$ cat config.mk
export PLATFORM = asap7
export DESIGN_NAME = button_debounce_flat
export DESIGN_NICKNAME = d
export VERILOG_FILES = /design/src/rtl/btn_pkg.sv /design/src/rtl/button_debounce_if.sv /design/src/rtl/btn_repeat_timer.sv /design/src/rtl/button_debounce.sv /design/src/flat_wrapper.sv
export SDC_FILE = /design/constraint.sdc
export NUM_CORES = 1
export LEC_CHECK = 0
export ABC_AREA = 1
export BUFFER_PORTS_ARGS = -buffer_cell BUFx2_ASAP7_75t_R
export CAP_MARGIN = 40
export CORE_ASPECT_RATIO = 1.75
export CORE_UTILIZATION = 50
export CORNER = TC
export CTS_BUF_LIST = BUFx4_ASAP7_75t_R BUFx8_ASAP7_75t_R
export CTS_CLUSTER_SIZE = 16
export DETAILED_ROUTE_END_ITERATION = 10
export PLACE_DENSITY = 0.82
export SLEW_MARGIN = 20
export SYNTH_ARGS = -nofsm -noshare
export SYNTH_HDL_FRONTEND = slang
export SYNTH_SLANG_ARGS = --single-unit
export TNS_END_PERCENT = 5
$ cat constraint.sdc
# times in ps, capacitances in fF
create_clock -name CLK -period 220 [get_ports CLK]
set_input_delay 44 -clock CLK [delete_from_list [all_inputs] [get_ports CLK]]
set_output_delay 44 -clock CLK [all_outputs]
set_load 5 [all_outputs]
$ cat src/rtl/btn_pkg.sv
// Shared definitions for the push-button debouncer: FSM states, 50 MHz
// timing defaults and a counter-width helper.
package btn_pkg;

  typedef enum logic [1:0] {
    IDLE         = 2'd0,
    PRESS_WAIT   = 2'd1,
    PRESSED      = 2'd2,
    RELEASE_WAIT = 2'd3
  } btnState_e;

  // 10 ms debounce, 0.5 s to first repeat, 10 repeats per second at 50 MHz.
  localparam int unsigned DefDebounceCycles = 500000;
  localparam int unsigned DefRepeatDelay    = 25000000;
  localparam int unsigned DefRepeatPeriod   = 5000000;

  // Bits needed to hold values 0..n-1, never less than one bit.
  function automatic int unsigned cntWidth(input int unsigned n);
    return (n < 2) ? 1 : $clog2(n);
  endfunction

  function automatic int unsigned maxU(input int unsigned a, input int unsigned b);
    return (a > b) ? a : b;
  endfunction

endpackage

$ cat src/rtl/button_debounce_if.sv
// Button signal bundle: synchronized raw level in, debounced level and strobes out.
interface button_debounce_if;
  logic iIntBtn;
  logic oBtnLevel;
  logic oBtnPress;
  logic oBtnRelease;
  logic oBtnRepeat;

  // Upstream synchronizer / consumer side.
  modport master (
    output iIntBtn,
    input  oBtnLevel,
    input  oBtnPress,
    input  oBtnRelease,
    input  oBtnRepeat
  );

  // Debouncer side.
  modport slave (
    input  iIntBtn,
    output oBtnLevel,
    output oBtnPress,
    output oBtnRelease,
    output oBtnRepeat
  );
endinterface

$ cat src/rtl/btn_repeat_timer.sv
// Auto-repeat timer: after a load, pulses once REPEAT_DELAY enabled cycles have
// elapsed, then every REPEAT_PERIOD enabled cycles. Used when BTN_AUTOREPEAT_EN is defined.
module btn_repeat_timer import btn_pkg::*; #(
  parameter int unsigned REPEAT_DELAY  = DefRepeatDelay,
  parameter int unsigned REPEAT_PERIOD = DefRepeatPeriod
) (
  input  logic CLK,
  input  logic RESET,
  input  logic iEnable,
  input  logic iLoad,
  input  logic iClear,
  output logic oBtnRepeat
);

  localparam int unsigned TmrW = cntWidth(maxU(REPEAT_DELAY, REPEAT_PERIOD));
  localparam logic [TmrW-1:0] DelayLoad  = TmrW'(REPEAT_DELAY - 1);
  localparam logic [TmrW-1:0] PeriodLoad = TmrW'(REPEAT_PERIOD - 1);

  logic [TmrW-1:0] tmrQ;
  logic            pulseQ;

  // Down-counter; reaching zero while enabled fires a pulse and reloads the period.
  always_ff @(posedge CLK) begin
    if (RESET || iClear) begin
      tmrQ   <= '0;
      pulseQ <= 1'b0;
    end else if (iLoad) begin
      tmrQ   <= DelayLoad;
      pulseQ <= 1'b0;
    end else if (iEnable) begin
      if (tmrQ == '0) begin
        tmrQ   <= PeriodLoad;
        pulseQ <= 1'b1;
      end else begin
        tmrQ   <= tmrQ - 1'b1;
        pulseQ <= 1'b0;
      end
    end else begin
      // Paused: keep the remaining time so a debounced glitch does not restart it.
      pulseQ <= 1'b0;
    end
  end

  assign oBtnRepeat = pulseQ;

endmodule

$ cat src/rtl/button_debounce.sv
// Push-button debouncer: turns the synchronized active-low button level into a
// clean pressed level and one-cycle press/release strobes.
// Optional feature macro: BTN_AUTOREPEAT_EN adds auto-repeat strobes while held.
module button_debounce import btn_pkg::*; #(
  parameter int unsigned DEBOUNCE_CYCLES = DefDebounceCycles,
  parameter int unsigned REPEAT_DELAY    = DefRepeatDelay,
  parameter int unsigned REPEAT_PERIOD   = DefRepeatPeriod
) (
  input logic               CLK,
  input logic               RESET,
  button_debounce_if.slave  btn
);

  if (DEBOUNCE_CYCLES < 2) begin : genBadDebounce
    $error("DEBOUNCE_CYCLES must be at least 2");
  end
  if (REPEAT_DELAY < 1 || REPEAT_PERIOD < 1) begin : genBadRepeat
    $error("REPEAT_DELAY and REPEAT_PERIOD must be at least 1");
  end

  localparam int unsigned     CntW    = cntWidth(DEBOUNCE_CYCLES);
  localparam logic [CntW-1:0] CntLast = CntW'(DEBOUNCE_CYCLES - 1);
  localparam logic [CntW-1:0] CntOne  = CntW'(1);

  btnState_e       stateQ;
  logic [CntW-1:0] countQ;
  logic            levelQ;
  logic            pressQ;
  logic            releaseQ;
  logic            repeatPulse;

  // Debounce FSM; the counter is cleared on every state change so it never wraps.
  always_ff @(posedge CLK) begin
    if (RESET) begin
      stateQ   <= IDLE;
      countQ   <= '0;
      levelQ   <= 1'b0;
      pressQ   <= 1'b0;
      releaseQ <= 1'b0;
    end else begin
      pressQ   <= 1'b0;
      releaseQ <= 1'b0;
      unique case (stateQ)
        IDLE: begin
          if (!btn.iIntBtn) begin
            stateQ <= PRESS_WAIT;
            countQ <= CntOne;
          end else begin
            countQ <= '0;
          end
        end
        PRESS_WAIT: begin
          if (btn.iIntBtn) begin
            stateQ <= IDLE;
            countQ <= '0;
          end else if (countQ == CntLast) begin
            stateQ <= PRESSED;
            countQ <= '0;
            levelQ <= 1'b1;
            pressQ <= 1'b1;
          end else begin
            countQ <= countQ + 1'b1;
          end
        end
        PRESSED: begin
          if (btn.iIntBtn) begin
            stateQ <= RELEASE_WAIT;
            countQ <= CntOne;
          end else begin
            countQ <= '0;
          end
        end
        RELEASE_WAIT: begin
          if (!btn.iIntBtn) begin
            stateQ <= PRESSED;
            countQ <= '0;
          end else if (countQ == CntLast) begin
            stateQ   <= IDLE;
            countQ   <= '0;
            levelQ   <= 1'b0;
            releaseQ <= 1'b1;
          end else begin
            countQ <= countQ + 1'b1;
          end
        end
        default: begin
          stateQ <= IDLE;
          countQ <= '0;
        end
      endcase
    end
  end

`ifdef BTN_AUTOREPEAT_EN
  logic enterPressed;
  logic enterIdle;
  logic holdActive;

  // Timer events coincide with the FSM edges that enter PRESSED / IDLE.
  assign enterPressed = (stateQ == PRESS_WAIT) && !btn.iIntBtn && (countQ == CntLast);
  assign enterIdle    = (stateQ == RELEASE_WAIT) && btn.iIntBtn && (countQ == CntLast);
  assign holdActive   = (stateQ == PRESSED);

  btn_repeat_timer #(
    .REPEAT_DELAY  (REPEAT_DELAY),
    .REPEAT_PERIOD (REPEAT_PERIOD)
  ) uRepeatTimer (
    .CLK        (CLK),
    .RESET      (RESET),
    .iEnable    (holdActive),
    .iLoad      (enterPressed),
    .iClear     (enterIdle),
    .oBtnRepeat (repeatPulse)
  );
`else
  assign repeatPulse = 1'b0;
`endif

  assign btn.oBtnLevel   = levelQ;
  assign btn.oBtnPress   = pressQ;
  assign btn.oBtnRelease = releaseQ;
  assign btn.oBtnRepeat  = repeatPulse;

endmodule

$ cat src/flat_wrapper.sv
// flat-port wrapper written by rule: the top's interface ports become plain ports
module button_debounce_flat import btn_pkg::*;
#(
  parameter int unsigned DEBOUNCE_CYCLES = DefDebounceCycles,
  parameter int unsigned REPEAT_DELAY    = DefRepeatDelay,
  parameter int unsigned REPEAT_PERIOD   = DefRepeatPeriod
)
  (CLK, RESET, btn_iIntBtn, btn_oBtnLevel, btn_oBtnPress, btn_oBtnRelease, btn_oBtnRepeat);
  button_debounce_if btn_i ();
  input logic CLK;
  input logic RESET;
  input wire logic [$bits(btn_i.iIntBtn)-1:0] btn_iIntBtn;
  output wire logic [$bits(btn_i.oBtnLevel)-1:0] btn_oBtnLevel;
  output wire logic [$bits(btn_i.oBtnPress)-1:0] btn_oBtnPress;
  output wire logic [$bits(btn_i.oBtnRelease)-1:0] btn_oBtnRelease;
  output wire logic [$bits(btn_i.oBtnRepeat)-1:0] btn_oBtnRepeat;
  assign btn_i.iIntBtn = btn_iIntBtn;
  assign btn_oBtnLevel = btn_i.oBtnLevel;
  assign btn_oBtnPress = btn_i.oBtnPress;
  assign btn_oBtnRelease = btn_i.oBtnRelease;
  assign btn_oBtnRepeat = btn_i.oBtnRepeat;
  button_debounce #(.DEBOUNCE_CYCLES(DEBOUNCE_CYCLES), .REPEAT_DELAY(REPEAT_DELAY), .REPEAT_PERIOD(REPEAT_PERIOD)) u_core (.CLK(CLK), .RESET(RESET), .btn(btn_i));
endmodule
==> flow_summary.html, run 1 <==
<table>
<tr><th>Metric</th><th>Value</th></tr>
<tr><th colspan="2">Cells and area</th></tr>
<tr><td>Number of nets in the layout</td><td>around 240</td></tr>
<tr><td>Number of antenna diodes</td><td>0</td></tr>
<tr><td>Layout overhead on the synthesized area</td><td>28.8%</td></tr>
<tr><td>Share of final-layout standard cells stronger than drive strength 1</td><td>approximately 47%</td></tr>
<tr><th colspan="2">Routing</th></tr>
<tr><td>Antenna-violating nets left</td><td>0</td></tr>
<tr><td>Via count of the routed design</td><td>about 1,500</td></tr>
<tr><td>Initial DRC count</td><td>20</td></tr>
<tr><td># DRC</td><td>0</td></tr>
<tr><td>Number of vias per cell after detailed routing</td><td>5.07</td></tr>
<tr><td>Post-DR wirelength/cell</td><td>1.25 microns</td></tr>
<tr><td>Aggregate routed wire length</td><td>381 microns</td></tr>
<tr><td>Initial DRT Pass Iterations</td><td>2</td></tr>
<tr><th colspan="2">Logic synthesis</th></tr>
<tr><td>Parity-gate share of the synthesized area counting xor and xnor cells</td><td>under 10%</td></tr>
<tr><td>Share of synthesized registers carrying an async set or reset</td><td>0%</td></tr>
<tr><td>Dominant combinational cell family by area after synthesis</td><td>simple AND/OR/NAND/NOR gates</td></tr>
<tr><td>Ranking of synthesized cells by instance count</td><td>25 x INVx1_ASAP7_75t_R, 24 x DFFHQNx1_ASAP7_75t_R, 24 x NOR2x1_ASAP7_75t_R</td></tr>
<tr><td>Gate count after technology mapping</td><td>183</td></tr>
<tr><td>Post-synth net total</td><td>186</td></tr>
<tr><td>Top cell type's share of synthesized area</td><td>29.8%</td></tr>
<tr><td>Largest area contributor in the synthesized netlist</td><td>DFFHQNx1_ASAP7_75t_R</td></tr>
<tr><td>Most frequently used cell type in the post-synthesis netlist</td><td>INVx1_ASAP7_75t_R</td></tr>
<tr><td>Sequential element share of the synthesized area</td><td>about 30%</td></tr>
<tr><td>Mean instance size in the synthesized netlist</td><td>0.128 sq um</td></tr>
<tr><td>Area of the mapped netlist</td><td>23.5 sq um</td></tr>
<tr><td>Share of the synthesized area in compound gates (AO/OA/AOI/OAI)</td><td>6.45%</td></tr>
<tr><td>Most used DFF post-synth</td><td>DFFHQNx1_ASAP7_75t_R</td></tr>
<tr><td>Adder-cell share of the synthesized area</td><td>0%</td></tr>
<tr><td>Seq cells post-synth</td><td>24</td></tr>
<tr><td>Number of synthesis warnings</td><td>1</td></tr>
<tr><td>Share of synthesized cell area in and, or, nand and nor gates</td><td>50.4%</td></tr>
<tr><td>Count of cell types in the netlist</td><td>27</td></tr>
<tr><td>Leading cell types by total area after synthesis</td><td>DFFHQNx1_ASAP7_75t_R 30%, NOR2x1_ASAP7_75t_R 8.9%, NOR3x1_ASAP7_75t_R 7.5%</td></tr>
<tr><th colspan="2">Worst setup path</th></tr>
<tr><td>Required time of the critical path</td><td>between 200 and 300 ps</td></tr>
<tr><td>R2R Path Start</td><td>u_core.countQ[9]$_SDFF_PP0_</td></tr>
<tr><td>Delay of the slowest cell on the worst path</td><td>73 ps</td></tr>
<tr><td>Biggest fanout along the worst timing path</td><td>7</td></tr>
<tr><td>Category of the worst setup path capture point</td><td>flip-flop</td></tr>
<tr><td>Type of the worst setup path</td><td>flip-flop to flip-flop</td></tr>
<tr><td>Data arrival time of the worst path</td><td>approximately 270 ps</td></tr>
<tr><td>Cell family contributing the most delay on the critical path</td><td>simple AND/OR/NAND/NOR gates</td></tr>
<tr><td>Count of buffering cells on the critical path with inverters included</td><td>3</td></tr>
<tr><td>Kind of launch point of the worst setup path</td><td>flip-flop</td></tr>
<tr><td>CP cell instances</td><td>INVx3, NOR2x1, AND2x4, NAND2x2, NOR2x2, INVx2, OAI21x1, BUFx6f, NOR3x1</td></tr>
<tr><td>Startpoint of the worst setup timing path</td><td>u_core.countQ[9]$_SDFF_PP0_</td></tr>
<tr><td>Worst-path cell with the longest stage delay</td><td>DFFHQNx1_ASAP7_75t_R</td></tr>
<tr><th colspan="2">STA</th></tr>
<tr><td>Number of hold-slack violations in the final timing report</td><td>0</td></tr>
<tr><td>Worst Setup Slack, final</td><td>-12.2 ps</td></tr>
<tr><td>Worst setup skew after layout</td><td>about 3.4 ps</td></tr>
<tr><td>Unrepaired setup endpoints after global routing</td><td>true</td></tr>
<tr><td>Hold Worst Slack</td><td>roughly 16 ps</td></tr>
<tr><td>Transition at the pin with the smallest max-transition slack</td><td>57.0 ps</td></tr>
<tr><td>Setup-failing EPs final</td><td>20</td></tr>
<tr><td>Final worst path period share</td><td>106%</td></tr>
<tr><td>Final Critical Period</td><td>between 200 and 250 ps</td></tr>
<tr><td>Timing-limited maximum frequency</td><td>about 4300 MHz</td></tr>
<tr><td>Max-Slew Margin vs Limit</td><td>82.2%</td></tr>
<tr><td>Number of pins with negative max-slew slack in the final report</td><td>0</td></tr>
<tr><th colspan="2">Power</th></tr>
<tr><td>P_leak</td><td>about 30 nW</td></tr>
<tr><td>Flop pwr share</td><td>58.3%</td></tr>
<tr><td>Proportion of power drawn by combinational gates</td><td>5.0%</td></tr>
<tr><td>Switching power summed over all nets</td><td>0.0488 mW</td></tr>
<tr><td>Clock share of power</td><td>36.7%</td></tr>
<tr><td>Power per unit of standard cell area</td><td>about 7300 nW/um^2</td></tr>
<tr><td>Fraction of power spent switching nets</td><td>22.0%</td></tr>
<tr><td>Internal power component</td><td>0.173 mW</td></tr>
<tr><td>Worst VDD drop</td><td>5.81 mV</td></tr>
<tr><th colspan="2">Floorplanning</th></tr>
<tr><td>Area enclosed by the die boundary</td><td>between 70 and 80 sq um</td></tr>
<tr><td>I/O pins</td><td>7</td></tr>
<tr><td>Count of standard-cell rows</td><td>33</td></tr>
<tr><td>Initial cell density of the core</td><td>about half</td></tr>
<tr><td>Die height</td><td>11.1 microns</td></tr>
<tr><td>Die X-Extent</td><td>~7.2 microns</td></tr>
<tr><td>Placeable core region</td><td>45.7 sq um</td></tr>
<tr><th colspan="2">CTS</th></tr>
<tr><td>Number of sinks on the clock net</td><td>24</td></tr>
<tr><td>TritonCTS clock tree</td><td>built</td></tr>
<tr><td>TritonCTS Buffers</td><td>3</td></tr>
<tr><td>Maximum level of the CTS H-tree</td><td>1</td></tr>
<tr><td>Buffer depth of the longest clock path</td><td>2</td></tr>
<tr><td>Clk Latency, worst-skew pair</td><td>55 ps</td></tr>
<tr><td>CTS clock-pin slew for the worst setup and hold paths</td><td>28 ps</td></tr>
<tr><td>Root buf cell</td><td>BUFx4_ASAP7_75t_R</td></tr>
<tr><td># hold bufs at CTS</td><td>0</td></tr>
<tr><th colspan="2">Placement</th></tr>
<tr><td>Number of port buffers</td><td>5</td></tr>
<tr><td>Worst slack at placement</td><td>-15.0 ps</td></tr>
<tr><td>Final weighted congestion in routability-driven placement</td><td>0.508</td></tr>
<tr><td>Hpwl dp</td><td>311 microns</td></tr>
<tr><th colspan="2">Outcome</th></tr>
<tr><td>Result of the run</td><td>finished with violations</td></tr>
<tr><td>Violations in the final reports</td><td>negative setup slack</td></tr>
<tr><th colspan="2">Worst hold path</th></tr>
<tr><td>Hold Path Class</td><td>primary input to flip-flop</td></tr>
<tr><td>Critical hold path startpoint</td><td>RESET</td></tr>
<tr><th colspan="2">Run</th></tr>
<tr><td>Reported max-cap violation count</td><td>0</td></tr>
<tr><th colspan="2">GRT</th></tr>
<tr><td>Largest net degree at the start of global routing</td><td>14</td></tr>
<tr><td>Wire length of the first global-routing pass</td><td>649 microns</td></tr>
<tr><td>Total grt overflow</td><td>0</td></tr>
<tr><td>Total global-route track usage</td><td>6.36%</td></tr>
<tr><td>Vias in the first global route</td><td>1,530</td></tr>
</table>
-- state kept, by name (all words and copies together), names as in the netlist --
register / cells
u_core.countQ: 19
u_core.stateQ: 2
u_core.btn.oBtnRelease: 1
u_core.btn.oBtnPress: 1
u_core.btn.oBtnLevel: 1
-- routing by layer --
metal  share of wire, %  vias to the layer above  wire, microns  track usage [%]
M3                   64                       41            242             16.6
M7                    0                        -              0                0
M2                   30                      829            116             10.7
M1                    -                      665              -                -
M4                  3.4                        7             13            0.587
M5                  2.1                        0              8             1.90
M6                    0                        0              0                0
-- layout make-up --
| class | instances | area [sq um] |
|---|---|---|
| fill | 234 | 15.4 |
| multi-input combinational | 123 | 14.5 |
| sequential | 24 | 7.00 |
| timing repair buffer | 56 | 4.94 |
| tap | 66 | 1.92 |
| inverter | 30 | 1.43 |
| clock buffer | 4 | 0.481 |
| tie | 1 | 0.0437 |
-- power by group through the flow --
stage	logic, mW	registers, mW	clock network [mW]
3_3_place_gp	0.0111	0.135	0
2_1_floorplan	0.00837	0.135	0
6_report	0.0110	0.130	0.0815
5_1_grt	0.0115	0.130	0.0844
4_1_cts	0.0111	0.130	0.0811
3_5_place_dp	0.0111	0.135	0
-- placed cells by master, fill, tap and decap left out, types with 2 or more instances in the layout --
cell type	count
AND2x2_ASAP7_75t_R	11
AND3x1_ASAP7_75t_R	9
AND4x1_ASAP7_75t_R	2
AO21x1_ASAP7_75t_R	2
AOI21x1_ASAP7_75t_R	3
BUFx2_ASAP7_75t_R	5
BUFx3_ASAP7_75t_R	49
BUFx4_ASAP7_75t_R	3
BUFx6f_ASAP7_75t_R	2
DFFHQNx1_ASAP7_75t_R	24
INVx1_ASAP7_75t_R	25
INVx2_ASAP7_75t_R	3
NAND2x1_ASAP7_75t_R	18
NAND2x2_ASAP7_75t_R	8
NAND3x1_ASAP7_75t_R	4
NOR2x1_ASAP7_75t_R	23
NOR2x2_ASAP7_75t_R	12
NOR3x1_ASAP7_75t_R	11
NOR3x2_ASAP7_75t_R	3
OA21x2_ASAP7_75t_R	4
OAI21x1_ASAP7_75t_R	4
XOR2x2_ASAP7_75t_R	5
-- path summary, 6_finish.rpt --
kind,end,slack (ps),depth (start not counted)
min reg2reg,u_core.btn.oBtnLevel$_SDFFE_PP0P_,64,3
min,u_core.btn.oBtnLevel$_SDFFE_PP0P_,16,3
max reg2reg,u_core.countQ[11]$_SDFF_PP0_,-12,9
max,u_core.countQ[11]$_SDFF_PP0_,-12,9
-- timing repair --
action                     CTS  global route
pin swaps                   10             7
resized for setup            3             0
setup endpoints to repair   20            20
setup buffers                4             1
-- through the flow --
stage               instances  util, %  total power [mW]  instance area, sq um  setup TNS, ps
floorplan                 183        -             0.144                  23.5           -237
global placement          295     64.0             0.146                  29.2           -166
detailed placement        295     64.0             0.146                  29.2           -205
CTS                       303     66.1             0.222                  30.2           -138
global route              304     66.3             0.226                  30.3           -302
finish                    304     66.3             0.222                  30.3           -148
-- cells by family (layout without fill, tap and decap cells) --
group / after synthesis / in the layout
buffers and inverters: 35 / 90
AOI/OAI and AO/OA: 14 / 14
and+or+nand+nor: 103 / 103
other: 1 / 1
DFF: 24 / 24
xor gates and xnor gates: 6 / 6
-- tightest hold or removal path, cell delays in order --
cell                 delay (ps)
BUFx2_ASAP7_75t_R            15
BUFx3_ASAP7_75t_R            20
AOI21x1_ASAP7_75t_R           8
(Power assumes the default switching activity.)
==> run 2, diff against run 1 <==
--- a/config.mk
+++ b/config.mk
@@ -14,7 +14,7 @@
 export CTS_BUF_LIST = BUFx4_ASAP7_75t_R BUFx8_ASAP7_75t_R
 export CTS_CLUSTER_SIZE = 16
 export DETAILED_ROUTE_END_ITERATION = 10
-export PLACE_DENSITY = 0.82
+export PLACE_DENSITY = 0.8
 export SLEW_MARGIN = 20
 export SYNTH_ARGS = -nofsm -noshare
 export SYNTH_HDL_FRONTEND = slang
==> constraint.sdc (replaced) <==
# times in ps, capacitances in fF
create_clock -name CLK -period 290 [get_ports CLK]
set_input_delay 58 -clock CLK [delete_from_list [all_inputs] [get_ports CLK]]
set_output_delay 58 -clock CLK [all_outputs]
set_load 5 [all_outputs]
==> run 2 against run 1 <==
Net effect:
- the run now ends clean
- hold slack improved by 4.8 ps
- total power shrank 29%
- sequential power down 24%
- critical path depth is 3 lower
- wire length shrank 17%
- cell area is 15% lower
- core utilization decreased by 10 points
- global-route usage down 0.81 points
- non-clock buffer count decreased by 50
- fmax fell by 9.8%
- flip-flop and latch count did not move
- critical path type unchanged
- largest power group unchanged
- highest routed layer unchanged
==> flow_summary.html, run 2 (same netlist as run 1, synthesis figures left out) <==
<table>
<tr><th>Metric</th><th>Value</th></tr>
<tr><th colspan="2">STA</th></tr>
<tr><td>Worst setup skew after layout</td><td>3.51 ps (+0.122 ps)</td></tr>
<tr><td>Unrepaired setup endpoints after global routing</td><td>false</td></tr>
<tr><td>Number of hold-slack violations in the final timing report</td><td>0 (unchanged)</td></tr>
<tr><td>Max-Slew Margin vs Limit</td><td>77.5% (-4.7 points)</td></tr>
<tr><td>Accumulated negative setup slack</td><td>0 ps (+148 ps)</td></tr>
<tr><td>Final worst path period share</td><td>88.8% (-17 points)</td></tr>
<tr><td>Transition at the pin with the smallest max-transition slack</td><td>71.9 ps (+14.9 ps)</td></tr>
<tr><td>Number of pins with negative max-slew slack in the final report</td><td>0 (unchanged)</td></tr>
<tr><td>Timing-limited maximum frequency</td><td>3880 MHz (-9.8%)</td></tr>
<tr><td>Final Critical Period</td><td>258 ps (+25.3 ps)</td></tr>
<tr><td>Setup-failing EPs final</td><td>0 (-100%)</td></tr>
<tr><th colspan="2">GRT</th></tr>
<tr><td>Total grt overflow</td><td>0 (unchanged)</td></tr>
<tr><td>Vias in the first global route</td><td>1,358 (-11%)</td></tr>
<tr><td>Wire length of the first global-routing pass</td><td>564 microns (-13%)</td></tr>
<tr><td>Largest net degree at the start of global routing</td><td>18 (+4)</td></tr>
<tr><td>Total global-route track usage</td><td>5.55% (-0.81 points)</td></tr>
<tr><th colspan="2">Cells and area</th></tr>
<tr><td>Filler Cell Count</td><td>264 (+13%)</td></tr>
<tr><td>Share of final-layout standard cells stronger than drive strength 1</td><td>31.4% (-16 points)</td></tr>
<tr><td>Most frequent cells in the layout</td><td>25 x INVx1_ASAP7_75t_R, 24 x NOR2x1_ASAP7_75t_R, 24 x DFFHQNx1_ASAP7_75t_R</td></tr>
<tr><td>Largest register FFs</td><td>19 (unchanged)</td></tr>
<tr><td>Commonest non-fill, non-tap cell in the layout</td><td>INVx1_ASAP7_75t_R</td></tr>
<tr><td>Number of antenna diodes</td><td>0 (unchanged)</td></tr>
<tr><td>Final Core Density</td><td>56.0% (-10 points)</td></tr>
<tr><td>Number of nets in the layout</td><td>192 (-21%)</td></tr>
<tr><td>Largest Register</td><td>u_core.countQ</td></tr>
<tr><td>Layout overhead on the synthesized area</td><td>9.00%</td></tr>
<tr><td>Largest registers in the final layout</td><td>u_core.countQ x19, u_core.stateQ x2</td></tr>
<tr><th colspan="2">Power</th></tr>
<tr><td>Internal power component</td><td>0.120 mW (-31%)</td></tr>
<tr><td>Switching power summed over all nets</td><td>0.0368 mW (-25%)</td></tr>
<tr><td>Proportion of power drawn by combinational gates</td><td>4.0% (-1.0 points)</td></tr>
<tr><td>Power per unit of standard cell area</td><td>6120 nW/um^2 (-17%)</td></tr>
<tr><td>Flop pwr share</td><td>62.8% (+4.5 points)</td></tr>
<tr><td>Worst VDD drop</td><td>2.91 mV (-50%)</td></tr>
<tr><td>Fraction of power spent switching nets</td><td>23.5% (+1.5 points)</td></tr>
<tr><td>P_leak</td><td>20.3 nW (-34%)</td></tr>
<tr><td>Clock share of power</td><td>33.2% (-3.5 points)</td></tr>
<tr><td>Overall power consumption</td><td>0.157 mW (-29%)</td></tr>
<tr><th colspan="2">Floorplanning</th></tr>
<tr><td>Area enclosed by the die boundary</td><td>79.5 sq um (unchanged)</td></tr>
<tr><td>Initial cell density of the core</td><td>51.4% (unchanged)</td></tr>
<tr><td>Count of standard-cell rows</td><td>33 (unchanged)</td></tr>
<tr><td>Die height</td><td>11.1 microns (unchanged)</td></tr>
<tr><td>I/O pins</td><td>7 (unchanged)</td></tr>
<tr><td>Die X-Extent</td><td>7.18 microns (unchanged)</td></tr>
<tr><td>Placeable core region</td><td>45.7 sq um (unchanged)</td></tr>
<tr><th colspan="2">Routing</th></tr>
<tr><td>Antenna-violating nets left</td><td>0 (unchanged)</td></tr>
<tr><td>Number of vias per cell after detailed routing</td><td>5.13 (+1.1%)</td></tr>
<tr><td># DRC</td><td>0 (unchanged)</td></tr>
<tr><td>Initial DRC count</td><td>6 (-70%)</td></tr>
<tr><td>Aggregate routed wire length</td><td>316 microns (-17%)</td></tr>
<tr><td>Post-DR wirelength/cell</td><td>1.24 microns (-0.73%)</td></tr>
<tr><td>Initial DRT Pass Iterations</td><td>2 (unchanged)</td></tr>
<tr><td>Via count of the routed design</td><td>1,303 (-15%)</td></tr>
<tr><th colspan="2">Worst hold path</th></tr>
<tr><td>Number of stages on the worst hold path</td><td>2 (-1)</td></tr>
<tr><td>Critical hold path startpoint</td><td>RESET</td></tr>
<tr><td>Hold Path Class</td><td>primary input to flip-flop</td></tr>
<tr><td>Hold EP</td><td>u_core.btn.oBtnLevel$_SDFFE_PP0P_</td></tr>
<tr><th colspan="2">Placement</th></tr>
<tr><td>Final weighted congestion in routability-driven placement</td><td>0.483 (-4.9%)</td></tr>
<tr><td>Hpwl dp</td><td>270 microns (-13%)</td></tr>
<tr><td>Number of port buffers</td><td>5 (unchanged)</td></tr>
<tr><th colspan="2">CTS</th></tr>
<tr><td>Post-CTS setup buffers</td><td>0 (-4)</td></tr>
<tr><td>TritonCTS Buffers</td><td>3 (unchanged)</td></tr>
<tr><td>CTS clock-pin slew for the worst setup and hold paths</td><td>28 ps (about the same)</td></tr>
<tr><td># hold bufs at CTS</td><td>0 (unchanged)</td></tr>
<tr><td>Buffer depth of the longest clock path</td><td>2 (unchanged)</td></tr>
<tr><td>Number of sinks on the clock net</td><td>24 (unchanged)</td></tr>
<tr><td>TritonCTS clock tree</td><td>built</td></tr>
<tr><td>Maximum level of the CTS H-tree</td><td>1 (unchanged)</td></tr>
<tr><td>Root buf cell</td><td>BUFx4_ASAP7_75t_R</td></tr>
<tr><td>Clk Latency, worst-skew pair</td><td>55 ps (about the same)</td></tr>
<tr><td>Post-cts resize count</td><td>0 (-3)</td></tr>
<tr><th colspan="2">Worst setup path</th></tr>
<tr><td>R2R Path Start</td><td>u_core.countQ[2]$_SDFF_PP0_</td></tr>
<tr><td>Data arrival time of the worst path</td><td>301 ps (+27 ps)</td></tr>
<tr><td>Type of the worst setup path</td><td>flip-flop to flip-flop</td></tr>
<tr><td>Path depth of the worst reg2reg path</td><td>6 (-3)</td></tr>
<tr><td>Kind of launch point of the worst setup path</td><td>flip-flop</td></tr>
<tr><td>Biggest fanout along the worst timing path</td><td>9 (+2)</td></tr>
<tr><td>RR Endpoint</td><td>u_core.countQ[16]$_SDFF_PP0_</td></tr>
<tr><td>Category of the worst setup path capture point</td><td>flip-flop</td></tr>
<tr><td>Flop-to-flop setup slack</td><td>32 ps (+45 ps)</td></tr>
<tr><td>Required time of the critical path</td><td>334 ps (+72 ps)</td></tr>
<tr><td>Startpoint of the worst setup timing path</td><td>u_core.countQ[2]$_SDFF_PP0_</td></tr>
<tr><th colspan="2">Run</th></tr>
<tr><td>Reported max-cap violation count</td><td>0 (unchanged)</td></tr>
<tr><th colspan="2">Outcome</th></tr>
<tr><td>Result of the run</td><td>finished, final reports clean</td></tr>
</table>
==> run 2: worst max path at each step <==
stage and endpoint:
2_1_floorplan u_core.countQ[17]$_SDFF_PP0_, 3_3_place_gp u_core.countQ[16]$_SDFF_PP0_, 3_5_place_dp u_core.countQ[16]$_SDFF_PP0_, 4_1_cts u_core.countQ[16]$_SDFF_PP0_
5_1_grt u_core.countQ[16]$_SDFF_PP0_, 6_report u_core.countQ[16]$_SDFF_PP0_
==> run 2: per-stage QoR <==
step | instance area (sq um) | hold slack (ps) | instances | worst slack (ps)
finish | 25.6 | 20.4 | 254 | 32.5
global route | 25.6 | 20.3 | 254 | 20.6
CTS | 25.6 | 19.8 | 254 | 31.7
detailed placement | 25.2 | 64.1 | 250 | 29.2
global placement | 25.2 | 63.9 | 250 | 30.9
floorplan | 23.5 | 68.8 | 183 | 43.3
==> run 2: power by group through the flow <==
stage / logic [mW] / clock network, mW / registers [mW]
4_1_cts: 0.00638 / 0.0530 / 0.0984
2_1_floorplan: 0.00636 / 0 / 0.103
3_3_place_gp: 0.00636 / 0 / 0.103
5_1_grt: 0.00662 / 0.0558 / 0.0983
3_5_place_dp: 0.00636 / 0 / 0.103
6_report: 0.00631 / 0.0520 / 0.0983
==> run 2: area by class of cell <==
| class | instances | area [sq um] | share of cell area (%) |
|---|---|---|---|
| clock buffer | 3 | 0.306 | 1.20 |
| sequential | 24 | 7.00 | 27.3 |
| tap | 66 | 1.92 | 7.51 |
| multi-input combinational | 123 | 14.3 | 55.9 |
| clock inverter | 1 | 0.0729 | 0.285 |
| inverter | 30 | 1.43 | 5.58 |
| tie | 1 | 0.0437 | 0.171 |
| timing repair buffer | 6 | 0.510 | 1.99 |
==> run 2: metal layers <==
metal  up-vias  global-route usage, %  routed length [microns]
M5           0                   2.10                        9
M7           -                      0                        0
M1         566                      -                        -
M2         702                   9.18                      100
M4           7                  0.587                        8
M6           0                      0                        0
M3          28                   14.2                      197
==> run 2: critical path: stages, from the launching register on <==
cell,delay [ps]
DFFHQNx1_ASAP7_75t_R,66
NOR2x1_ASAP7_75t_R,28
NAND2x2_ASAP7_75t_R,24
NOR2x2_ASAP7_75t_R,35
AND3x1_ASAP7_75t_R,48
NOR2x1_ASAP7_75t_R,26
NOR3x2_ASAP7_75t_R,15
==> run 3, diff against run 2 <==
--- a/config.mk
+++ b/config.mk
@@ -8,7 +8,7 @@
 export ABC_AREA = 1
 export BUFFER_PORTS_ARGS = -buffer_cell BUFx2_ASAP7_75t_R
 export CAP_MARGIN = 40
-export CORE_ASPECT_RATIO = 1.75
+export CORE_ASPECT_RATIO = 0.5
 export CORE_UTILIZATION = 50
 export CORNER = TC
 export CTS_BUF_LIST = BUFx4_ASAP7_75t_R BUFx8_ASAP7_75t_R
==> run 3 against run 2 <==
Net effect:
- clock-buffer cell count unchanged
- combinational power grew 8.4%
- wire length grew 4.4%
- cell count decreased by 11%
- cell area down 1.5%
- register-to-register slack worse by 5 ps
- non-clock buffer count increased by 5
- critical path type unchanged
- sequential power barely moved
- fmax shrank 2.1%
- global-route usage is 0.058 points higher
==> flow_summary.html, run 3 (same netlist as run 1, synthesis figures left out) <==
<table>
<tr><th>Metric</th><th>Value</th></tr>
<tr><th colspan="2">Cells and area</th></tr>
<tr><td>Filler Cell Count</td><td>214 (-19%)</td></tr>
<tr><td>Largest registers in the final layout</td><td>u_core.countQ x19, u_core.stateQ x2</td></tr>
<tr><td>Largest Register</td><td>u_core.countQ</td></tr>
<tr><td>Number of nets in the layout</td><td>197 (+2.6%)</td></tr>
<tr><td>Combined area of the multi-input logic cells</td><td>14.3 sq um (unchanged)</td></tr>
<tr><td>Largest register FFs</td><td>19 (unchanged)</td></tr>
<tr><td>Final Core Density</td><td>56.9% (+0.84 points)</td></tr>
<tr><td>Layout overhead on the synthesized area</td><td>7.38%</td></tr>
<tr><td>Share of final-layout standard cells stronger than drive strength 1</td><td>33.2% (+1.8 points)</td></tr>
<tr><td>Final cell area excluding filler cells</td><td>25.2 sq um (-1.5%)</td></tr>
<tr><td>Number of antenna diodes</td><td>0 (unchanged)</td></tr>
<tr><td>Count of non-filler cells in the finished layout</td><td>227 (-11%)</td></tr>
<tr><td>Most frequent cells in the layout</td><td>25 x INVx1_ASAP7_75t_R, 24 x NOR2x1_ASAP7_75t_R, 24 x DFFHQNx1_ASAP7_75t_R</td></tr>
<tr><td>Footprint of the flip-flops and latches</td><td>7.00 sq um (unchanged)</td></tr>
<tr><td>Commonest non-fill, non-tap cell in the layout</td><td>INVx1_ASAP7_75t_R</td></tr>
<tr><th colspan="2">STA</th></tr>
<tr><td>Hold Worst Slack</td><td>18.9 ps (-1.56 ps)</td></tr>
<tr><td>Unrepaired setup endpoints after global routing</td><td>false</td></tr>
<tr><td>Number of hold-slack violations in the final timing report</td><td>0 (unchanged)</td></tr>
<tr><td>Number of pins with negative max-slew slack in the final report</td><td>0 (unchanged)</td></tr>
<tr><td>Worst setup skew after layout</td><td>3.06 ps (-0.456 ps)</td></tr>
<tr><td>Final worst path period share</td><td>90.7% (+1.9 points)</td></tr>
<tr><td>Final Critical Period</td><td>263 ps (+5.40 ps)</td></tr>
<tr><td>Transition at the pin with the smallest max-transition slack</td><td>88.0 ps (+16.1 ps)</td></tr>
<tr><td>Worst Setup Slack, final</td><td>27.1 ps (-5.40 ps)</td></tr>
<tr><td>Accumulated negative setup slack</td><td>0 ps (unchanged)</td></tr>
<tr><td>Setup-failing EPs final</td><td>0 (unchanged)</td></tr>
<tr><td>Max-Slew Margin vs Limit</td><td>72.5% (-5.0 points)</td></tr>
<tr><td>Timing-limited maximum frequency</td><td>3800 MHz (-2.1%)</td></tr>
<tr><th colspan="2">Worst setup path</th></tr>
<tr><td>Biggest fanout along the worst timing path</td><td>6 (-3)</td></tr>
<tr><td>Type of the worst setup path</td><td>flip-flop to flip-flop</td></tr>
<tr><td>Data arrival time of the worst path</td><td>307 ps (+6 ps)</td></tr>
<tr><td>Kind of launch point of the worst setup path</td><td>flip-flop</td></tr>
<tr><td>Count of buffering cells on the critical path with inverters included</td><td>2 (+2)</td></tr>
<tr><td>Required time of the critical path</td><td>334 ps (about the same)</td></tr>
<tr><td>Delay of the slowest cell on the worst path</td><td>81 ps (+15 ps)</td></tr>
<tr><td>Cell family contributing the most delay on the critical path</td><td>simple AND/OR/NAND/NOR gates</td></tr>
<tr><td>Startpoint of the worst setup timing path</td><td>u_core.countQ[6]$_SDFF_PP0_</td></tr>
<tr><td>R2R Path Start</td><td>u_core.countQ[6]$_SDFF_PP0_</td></tr>
<tr><td>Category of the worst setup path capture point</td><td>flip-flop</td></tr>
<tr><td>Worst-path cell with the longest stage delay</td><td>DFFHQNx1_ASAP7_75t_R</td></tr>
<tr><td>CP cell instances</td><td>NAND2x2, NOR2x2, NAND2x2, NOR2x2, INVx2, OAI21x1, BUFx6f, NOR3x1</td></tr>
<tr><th colspan="2">Routing</th></tr>
<tr><td># DRC</td><td>0 (unchanged)</td></tr>
<tr><td>Total length of routed M3 wires</td><td>152 microns (-23%)</td></tr>
<tr><td>Via count of the routed design</td><td>1,348 (+3.5%)</td></tr>
<tr><td>Wire length on M4</td><td>21 microns (+160%)</td></tr>
<tr><td>Post-DR wirelength/cell</td><td>1.45 microns (+17%)</td></tr>
<tr><td>Number of vias per cell after detailed routing</td><td>5.94 (+16%)</td></tr>
<tr><td>M2 WL</td><td>148 microns (+48%)</td></tr>
<tr><td>Aggregate routed wire length</td><td>330 microns (+4.4%)</td></tr>
<tr><td>Initial DRC count</td><td>27 (+21)</td></tr>
<tr><td>Antenna-violating nets left</td><td>0 (unchanged)</td></tr>
<tr><td>Initial DRT Pass Iterations</td><td>3 (+1)</td></tr>
<tr><th colspan="2">Floorplanning</th></tr>
<tr><td>Placeable core region</td><td>44.4 sq um (-2.9%)</td></tr>
<tr><td>I/O pins</td><td>7 (unchanged)</td></tr>
<tr><td>Area enclosed by the die boundary</td><td>80.1 sq um (+0.74%)</td></tr>
<tr><td>Die height</td><td>6.85 microns (-38%)</td></tr>
<tr><td>Initial cell density of the core</td><td>53.0% (+1.6 points)</td></tr>
<tr><td>Count of standard-cell rows</td><td>17 (-48%)</td></tr>
<tr><td>Die X-Extent</td><td>11.7 microns (+63%)</td></tr>
<tr><th colspan="2">CTS</th></tr>
<tr><td>CTS clock-pin slew for the worst setup and hold paths</td><td>27 ps (about the same)</td></tr>
<tr><td>TritonCTS clock tree</td><td>built</td></tr>
<tr><td>Maximum level of the CTS H-tree</td><td>1 (unchanged)</td></tr>
<tr><td>Root buf cell</td><td>BUFx4_ASAP7_75t_R</td></tr>
<tr><td>Post-cts resize count</td><td>0 (unchanged)</td></tr>
<tr><td>Number of sinks on the clock net</td><td>24 (unchanged)</td></tr>
<tr><td>TritonCTS Buffers</td><td>3 (unchanged)</td></tr>
<tr><td>Post-CTS setup buffers</td><td>0 (unchanged)</td></tr>
<tr><td>Clk Latency, worst-skew pair</td><td>55 ps (about the same)</td></tr>
<tr><td>Buffer depth of the longest clock path</td><td>2 (unchanged)</td></tr>
<tr><td># hold bufs at CTS</td><td>0 (unchanged)</td></tr>
<tr><th colspan="2">Power</th></tr>
<tr><td>Flop pwr share</td><td>62.4% (-0.4 points)</td></tr>
<tr><td>Internal power component</td><td>0.120 mW (+0.39%)</td></tr>
<tr><td>Power per unit of standard cell area</td><td>6250 nW/um^2 (+2.2%)</td></tr>
<tr><td>Switching power summed over all nets</td><td>0.0374 mW (+1.5%)</td></tr>
<tr><td>Proportion of power drawn by combinational gates</td><td>4.3% (+0.3 points)</td></tr>
<tr><td>Fraction of power spent switching nets</td><td>23.7% (+0.20 points)</td></tr>
<tr><td>Overall power consumption</td><td>0.158 mW (+0.65%)</td></tr>
<tr><td>P_leak</td><td>21.7 nW (+6.7%)</td></tr>
<tr><td>Worst VDD drop</td><td>2.04 mV (-30%)</td></tr>
<tr><td>Clock share of power</td><td>33.2% (about the same)</td></tr>
<tr><th colspan="2">Placement</th></tr>
<tr><td># placed instances</td><td>223 (-11%)</td></tr>
<tr><td>Hpwl dp</td><td>277 microns (+2.3%)</td></tr>
<tr><td>Worst slack at placement</td><td>28.0 ps (-1.18 ps)</td></tr>
<tr><td>Number of port buffers</td><td>5 (unchanged)</td></tr>
<tr><td>Final weighted congestion in routability-driven placement</td><td>0.544 (+13%)</td></tr>
<tr><td>Placed inst area</td><td>24.9 sq um (-1.5%)</td></tr>
<tr><th colspan="2">GRT</th></tr>
<tr><td>Vias in the first global route</td><td>1,320 (-2.8%)</td></tr>
<tr><td>Total grt overflow</td><td>0 (unchanged)</td></tr>
<tr><td>Wire length of the first global-routing pass</td><td>591 microns (+4.8%)</td></tr>
<tr><td>Total global-route track usage</td><td>5.61% (+0.058 points)</td></tr>
<tr><td>Largest net degree at the start of global routing</td><td>15 (-3)</td></tr>
<tr><th colspan="2">Run</th></tr>
<tr><td>Reported max-cap violation count</td><td>0 (unchanged)</td></tr>
<tr><th colspan="2">Worst hold path</th></tr>
<tr><td>Critical hold path startpoint</td><td>RESET</td></tr>
<tr><td>Hold Path Class</td><td>primary input to flip-flop</td></tr>
<tr><th colspan="2">Outcome</th></tr>
<tr><td>Result of the run</td><td>finished, final reports clean</td></tr>
</table>
## run 3: cell types whose count changed in the layout (fill, tap and decap cells not counted), sizes merged
cell,previous run,this run
BUF,9,14
## run 3: path summary, 6_finish.rpt
kind	to	slack, ps	cells past startpoint
setup / recovery	u_core.countQ[11]$_SDFF_PP0_	27	8
hold / removal	u_core.btn.oBtnLevel$_SDFFE_PP0P_	19	2
hold reg to reg	u_core.btn.oBtnLevel$_SDFFE_PP0P_	64	3
setup reg to reg	u_core.countQ[11]$_SDFF_PP0_	27	8
## run 3: cell type report
cell class	count	share of cell area, %
Clock inverter	1	0.289
Multi-Input combinational cell	123	56.8
Timing Repair Buffer	11	4.22
Clock buffer	3	1.21
Inverter	30	5.66
Sequential cell	24	27.7
Tap cell	34	3.93
Tie cell	1	0.173
## run 3: routing by layer
layer / vias up / track usage [%] / share of wire, %
M1: 575 / - / -
M2: 732 / 13.7 / 45
M3: 30 / 10.1 / 46
M4: 11 / 2.14 / 6.4
M5: 0 / 1.46 / 2.1
M6: 0 / 0 / 0
M7: - / 0 / 0
## run 3: power by group through the flow
| stage | clock [mW] | combinational [mW] | sequential (mW) |
|---|---|---|---|
| finish | 0.0524 | 0.00684 | 0.0984 |
| global route | 0.0553 | 0.00715 | 0.0984 |
| CTS | 0.0530 | 0.00686 | 0.0984 |
| detailed placement | 0 | 0.00684 | 0.103 |
| global placement | 0 | 0.00678 | 0.103 |
| floorplan | 0 | 0.00636 | 0.103 |
## run 3: worst register-to-register path, delay by kind of cell, from the launching register on
| family | cells | stage delay [ps] |
|---|---|---|
| and+or+nand+nor | 5 | 91 |
| DFF | 1 | 81 |
| buffers and inverters | 2 | 49 |
| AOI/OAI and AO/OA | 1 | 32 |
